$ cat src/rtl/product_accumulator_if.sv
// product_accumulator_if: job control, product and result handshake bundle for product_accumulator
interface product_accumulator_if #(
  parameter int DATA_WIDTH  = 8,
  parameter int GUARD_BITS  = 4,
  parameter int COUNT_WIDTH = 8
);
  localparam int ACC_WIDTH = 2*DATA_WIDTH + GUARD_BITS;
  logic                    clear_i;
  logic                    start_i;
  logic [COUNT_WIDTH-1:0]  num_terms_i;
  logic [2*DATA_WIDTH-1:0] product_i;
  logic                    valid_i;
  logic                    ready_o;
  logic [ACC_WIDTH-1:0]    result_o;
  logic                    result_valid_o;
  logic                    result_ready_i;
  logic                    overflow_o;
  logic                    busy_o;
  modport master (
    output clear_i, start_i, num_terms_i, product_i, valid_i, result_ready_i,
    input  ready_o, result_o, result_valid_o, overflow_o, busy_o
  );
  modport slave (
    input  clear_i, start_i, num_terms_i, product_i, valid_i, result_ready_i,
    output ready_o, result_o, result_valid_o, overflow_o, busy_o
  );
endinterface

$ cat src/rtl/product_accumulator.sv
// product_accumulator: sums a counted job of unsigned products; PRODUCT_ACCUMULATOR_SATURATION_EN clamps on overflow instead of wrapping
module product_accumulator #(
  parameter int DATA_WIDTH  = 8,
  parameter int GUARD_BITS  = 4,
  parameter int COUNT_WIDTH = 8
) (
  input logic                  clk_i,
  input logic                  rst_i,
  product_accumulator_if.slave bus
);
  localparam int ACC_WIDTH = 2*DATA_WIDTH + GUARD_BITS;
  localparam logic [1:0] IDLE       = 2'd0;
  localparam logic [1:0] ACCUMULATE = 2'd1;
  localparam logic [1:0] DONE       = 2'd2;
  logic [1:0]             state;
  logic [ACC_WIDTH-1:0]   acc;
  logic [ACC_WIDTH-1:0]   acc_add;
  logic [ACC_WIDTH:0]     sum;
  logic [COUNT_WIDTH-1:0] cnt;
  logic                   ovf;
  // carry out of the full-width add flags overflow; saturating builds pin the sum at all-ones once it has overflowed
  always_comb begin
    sum = {1'b0, acc} + {{(GUARD_BITS+1){1'b0}}, bus.product_i};
`ifdef PRODUCT_ACCUMULATOR_SATURATION_EN
    acc_add = (sum[ACC_WIDTH] || ovf) ? '1 : sum[ACC_WIDTH-1:0];
`else
    acc_add = sum[ACC_WIDTH-1:0];
`endif
  end
  // job FSM; clear wins over start and both handshakes, and a product offered alongside it is dropped
  always_ff @(posedge clk_i or posedge rst_i) begin
    if (rst_i) begin
      state <= IDLE;
      acc   <= '0;
      cnt   <= '0;
      ovf   <= 1'b0;
    end else if (bus.clear_i) begin
      state <= IDLE;
      acc   <= '0;
      cnt   <= '0;
      ovf   <= 1'b0;
    end else if (state == IDLE) begin
      if (bus.start_i) begin
        state <= (bus.num_terms_i != '0) ? ACCUMULATE : DONE;
        acc   <= '0;
        cnt   <= bus.num_terms_i;
        ovf   <= 1'b0;
      end
    end else if (state == ACCUMULATE) begin
      if (bus.valid_i) begin
        state <= (cnt == COUNT_WIDTH'(1)) ? DONE : ACCUMULATE;
        acc   <= acc_add;
        cnt   <= cnt - COUNT_WIDTH'(1);
        ovf   <= ovf | sum[ACC_WIDTH];
      end
    end else if (state == DONE) begin
      if (bus.result_ready_i) state <= IDLE;
    end else begin
      state <= IDLE;
    end
  end
  assign bus.ready_o        = (state == ACCUMULATE);
  assign bus.result_valid_o = (state == DONE);
  assign bus.busy_o         = (state != IDLE);
  assign bus.result_o       = acc;
  assign bus.overflow_o     = ovf;
endmodule

$ cat src/flat_wrapper.sv
// flat-port wrapper written by rule: the top's interface ports become plain ports
module product_accumulator_flat 
#(
  parameter int DATA_WIDTH  = 8,
  parameter int GUARD_BITS  = 4,
  parameter int COUNT_WIDTH = 8
)
  (clk_i, rst_i, bus_clear_i, bus_start_i, bus_num_terms_i, bus_product_i, bus_valid_i, bus_result_ready_i, bus_ready_o, bus_result_o, bus_result_valid_o, bus_overflow_o, bus_busy_o);
  product_accumulator_if #(.DATA_WIDTH(DATA_WIDTH), .GUARD_BITS(GUARD_BITS), .COUNT_WIDTH(COUNT_WIDTH)) bus_i ();
  input logic clk_i;
  input logic rst_i;
  input wire logic [$bits(bus_i.clear_i)-1:0] bus_clear_i;
  input wire logic [$bits(bus_i.start_i)-1:0] bus_start_i;
  input wire logic [$bits(bus_i.num_terms_i)-1:0] bus_num_terms_i;
  input wire logic [$bits(bus_i.product_i)-1:0] bus_product_i;
  input wire logic [$bits(bus_i.valid_i)-1:0] bus_valid_i;
  input wire logic [$bits(bus_i.result_ready_i)-1:0] bus_result_ready_i;
  output wire logic [$bits(bus_i.ready_o)-1:0] bus_ready_o;
  output wire logic [$bits(bus_i.result_o)-1:0] bus_result_o;
  output wire logic [$bits(bus_i.result_valid_o)-1:0] bus_result_valid_o;
  output wire logic [$bits(bus_i.overflow_o)-1:0] bus_overflow_o;
  output wire logic [$bits(bus_i.busy_o)-1:0] bus_busy_o;
  assign bus_i.clear_i = bus_clear_i;
  assign bus_i.start_i = bus_start_i;
  assign bus_i.num_terms_i = bus_num_terms_i;
  assign bus_i.product_i = bus_product_i;
  assign bus_i.valid_i = bus_valid_i;
  assign bus_i.result_ready_i = bus_result_ready_i;
  assign bus_ready_o = bus_i.ready_o;
  assign bus_result_o = bus_i.result_o;
  assign bus_result_valid_o = bus_i.result_valid_o;
  assign bus_overflow_o = bus_i.overflow_o;
  assign bus_busy_o = bus_i.busy_o;
  product_accumulator #(.DATA_WIDTH(DATA_WIDTH), .GUARD_BITS(GUARD_BITS), .COUNT_WIDTH(COUNT_WIDTH)) u_core (.clk_i(clk_i), .rst_i(rst_i), .bus(bus_i));
endmodule
$ cat config.mk
export PLATFORM = asap7
export DESIGN_NAME = product_accumulator_flat
export DESIGN_NICKNAME = d
export VERILOG_FILES = /design/src/rtl/product_accumulator_if.sv /design/src/rtl/product_accumulator.sv /design/src/flat_wrapper.sv
export SDC_FILE = /design/constraint.sdc
export NUM_CORES = 1
export LEC_CHECK = 0
export BUFFER_PORTS_ARGS = -buffer_cell BUFx3_ASAP7_75t_R
export CORE_UTILIZATION = 58
export CORNER = BC
export DETAILED_ROUTE_END_ITERATION = 12
export PLACE_DENSITY_LB_ADDON = 0.12
export SLEW_MARGIN = 20
export SYNTH_ARGS = -nofsm -noshare
export SYNTH_HDL_FRONTEND = slang
export SYNTH_SLANG_ARGS = --single-unit
$ cat constraint.sdc
# times in ps, capacitances in fF
create_clock -name clk_i -period 378 [get_ports clk_i]
set_clock_uncertainty 15 [all_clocks]
set_input_delay 75.6 -clock clk_i [delete_from_list [all_inputs] [get_ports clk_i]]
set_output_delay 75.6 -clock clk_i [all_outputs]
set_load 0.5 [all_outputs]
==> metrics.md <==
| Metric | Value |
|---|---|
| Critical path buffer and inverter count | `2` |
| Crit-path slowest cell | `DFFASRHQNx1` |
| DR WL/cell | `1.92 µm` |
| Crit-path max cell delay | `49 ps` |
| Setup Fix Bufs, Post-CTS | `0` |
| RSZ-0062 raised after global routing | `no` |
| Synth area leaders | `DFFASRHQNx1 26%, AO21x1 7.3%, AND3x1 5.8%` |
| Reg clk slew, reported paths | `24 ps` |
| Post-route ant nets | `0` |
| Slew margin rel. | `36.5%` |
| Period minus WS final | `296 ps` |
| CP dominant cell by count | `INVx1` |
| Drt pass-1 iters | `3` |
| Port Buffers | `53` |
| Setup violators final | `0` |
| Initial DRC Count | `98` |
| Worst EP required | `389 ps` |
| Synth area leader | `DFFASRHQNx1` |
| Hold Fails Final Rpt | `0` |
| Routed length on M3 | `490 µm` |
| Area fraction of the dominant cell type after synthesis | `25.8%` |
| Synthesized instance count | `371` |
| Die Area | `118 µm²` |
| DR WL M4 | `104 µm` |
| RePlAce Congestion | `0.562` |
| CORE AREA | `76.0 µm²` |
| Max VDD drop | `2.71 mV` |
| Gr usage total | `10.1%` |
| Slew Viols, Final | `0` |
| Layout area overhead | `16.6%` |
| Yosys Warn Count | `1` |
| Crit path max-delay family | `compound AO/OA/AOI/OAI gates` |
| CTS tree | `built` |
| CTS Sinks | `31` |
| Power per cell area | `8220 mW/mm²` |
| Mapped Area | `45.6 µm²` |
| CP cell instances | `INVx1 > AND2x2 > FAx1 > INVx1 > OA211x2 > OA31x2 > AO221x2 > AOI221x1 > OR5x1 > AOI21x1` |
| Sequential share of the synthesized area | `25.8%` |
| Worst-Skew Late Latency | `39 ps` |
| Period utilization | `78.3%` |
| Num rows | `32` |
| HP Class | `reg2reg` |
| Post-CTS Hold Buffers | `0` |
| Worst Tran Pin Value | `203 ps` |
| Root Driver | `BUFx2` |
| Largest net degree at the start of global routing | `32` |
| Maxcap violations | `0` |
| Layout cell share with drive strength beyond 1 | `35.9%` |
| Initial Utilization | `60.0%` |
| DR vias | `3851` |
| Post-CTS Resized | `0` |
| CP Capture Type | `flop` |
| Post-Place Setup Slack | `61.2 ps` |
| Worst Path Arrival | `307 ps` |
| Residual DRC | `0` |
| Nets | `478` |
| Outcome | `completed` |
| Vias in the first global route | `3480` |
| Grt total ovfl | `0` |
| DIE HEIGHT | `10.9 µm` |
| Total leakage power | `31.3 nW` |
| First-pass GRT wire length | `1610 µm` |
| Final TNS setup | `0 ps` |
| Final HPWL DP | `768 µm` |
| Crit path max fanout | `5` |
| Number of diodes | `0` |
| FF+latch count, synth | `31` |
| Post-Syn Area per Cell | `0.123 µm²` |
| Setup ws final | `82.0 ps` |
| Die width | `10.9 µm` |
| Placed Instances | `504` |
| Critical path type | `reg2reg` |
| Num CTS Buffers | `5` |
| Final WL | `984 µm` |
| Deepest clock path buffer count | `2` |
| Post-Layout Cell Count | `512` |
| Fmax achieved | `3380 MHz` |
| Netlist cell types | `43` |
| H-tree levels | `2` |
| Routed M2 length | `358 µm` |
| DR vias/cell | `7.52` |
| Top-Level Pins | `54` |
| Critical path launch point type | `flop` |
| WHS | `25.0 ps` |
-- routing by layer --
metal	up-vias	GRT usage (%)	share of wire (%)
M4	33	2.61	11
M7	-	0	0
M6	0	0	0
M3	251	20.5	50
M1	1451	-	-
M2	2116	23.4	36
M5	0	2.78	3.0
-- cell usage after synthesis, drive strengths merged --
| library cell | instances |
|---|---|
| INV | 47 |
| AO21 | 38 |
| DFFASRHQN | 31 |
| AND3 | 30 |
| AND2 | 29 |
| NAND2 | 19 |
| OA211 | 18 |
| XNOR2 | 18 |
| BUF | 16 |
| OAI21 | 15 |
| AO22 | 12 |
| AO32 | 12 |
| OR3 | 10 |
| AOI21 | 9 |
| OR2 | 9 |
| OR4 | 9 |
| OA21 | 8 |
| NOR2 | 6 |
| AND4 | 5 |
| AOI211 | 4 |
| XOR2 | 4 |
| AO221 | 3 |
| AOI221 | 2 |
| MAJ | 2 |
| NOR3 | 2 |
| OA31 | 2 |
| OAI22 | 2 |
| OR5 | 2 |
| AND5 | 1 |
| AO31 | 1 |
| FA | 1 |
| OA221 | 1 |
| OA222 | 1 |
| OA33 | 1 |
| TIEHI | 1 |
-- registers in the layout, indices dropped and copies added (netlist names) --
name,flops
u_core.bus.overflow_o,1
u_core.bus.result_o,20
u_core.state,2
u_core.cnt,8
-- kinds of logic after synthesis --
logic type      after synthesis  synth area share [%]
buf+inv                      63                  7.41
compound gates              129                  33.1
flops                        31                  25.8
simple gates                122                  24.8
xor+xnor                     22                  7.86
fa+ha+maj                     3                  1.02
other cells                   1                0.0958
-- layout make-up --
cell class	instances	area [µm²]
tie	31	1.36
inverter	47	2.14
clock inverter	1	0.0875
sequential	31	11.8
tap	64	1.87
multi-input combinational	276	30.5
clock buffer	7	0.714
timing repair buffer	55	4.81
fill	455	22.9
-- through the flow --
| stage | utilization, % | area (µm²) | power, W |
|---|---|---|---|
| after detailed placement | 68.9 | 52.4 | 0.000347 |
| after global placement | 68.9 | 52.4 | 0.000345 |
| after global routing | 69.9 | 53.2 | 0.000451 |
| after CTS | 69.9 | 53.2 | 0.000437 |
| after floorplan | - | 46.9 | 0.000304 |
| final | 69.9 | 53.2 | 0.000437 |
-- worst paths after layout --
kind	from	endpoint	slack, ps	cells after the start
setup / recovery	u_core.bus.result_o[0]	u_core.bus.overflow_o	82	10
hold reg to reg	u_core.bus.overflow_o	u_core.bus.overflow_o	25	1
min in group asynchronous	rst_i	u_core.cnt[5]	69	2
setup reg to reg	u_core.bus.result_o[0]	u_core.bus.overflow_o	82	10
hold / removal	u_core.bus.overflow_o	u_core.bus.overflow_o	25	1
max in group asynchronous	rst_i	u_core.state[0]	246	2
-- placed cells by master, fill, tap and decap left out, types with 3 or more instances in the layout --
master / netlist / routed
OA211x2: 18 / 18
NOR2x1: 6 / 6
AND4x1: 5 / 5
NAND2x1: 19 / 19
AOI211x1: 4 / 4
OR3x1: 10 / 10
INVx1: 42 / 42
XNOR2x2: 14 / 14
INVx2: 4 / 4
XNOR2x1: 4 / 4
OR2x2: 9 / 9
TIEHIx1: 1 / 31
AND2x4: 3 / 3
AND2x2: 26 / 26
OA21x2: 8 / 8
OR4x1: 8 / 8
BUFx2: 11 / 5
AOI21x1: 9 / 9
AO32x1: 11 / 11
AO21x1: 38 / 38
XOR2x2: 4 / 4
AND3x1: 30 / 30
OAI21x1: 15 / 15
BUFx3: 5 / 55
AO22x1: 12 / 12
DFFASRHQNx1: 31 / 31
-- power breakdown --
group,switching (W),internal (W),total (W)
Combinational,0.000116,0.000112,0.000228
Clock,0.0000481,0.0000432,0.0000913
Sequential,0.0000196,0.0000982,0.000118
Total,0.000184,0.000253,0.000437
Note: power is estimated with default switching activity, not from simulation.
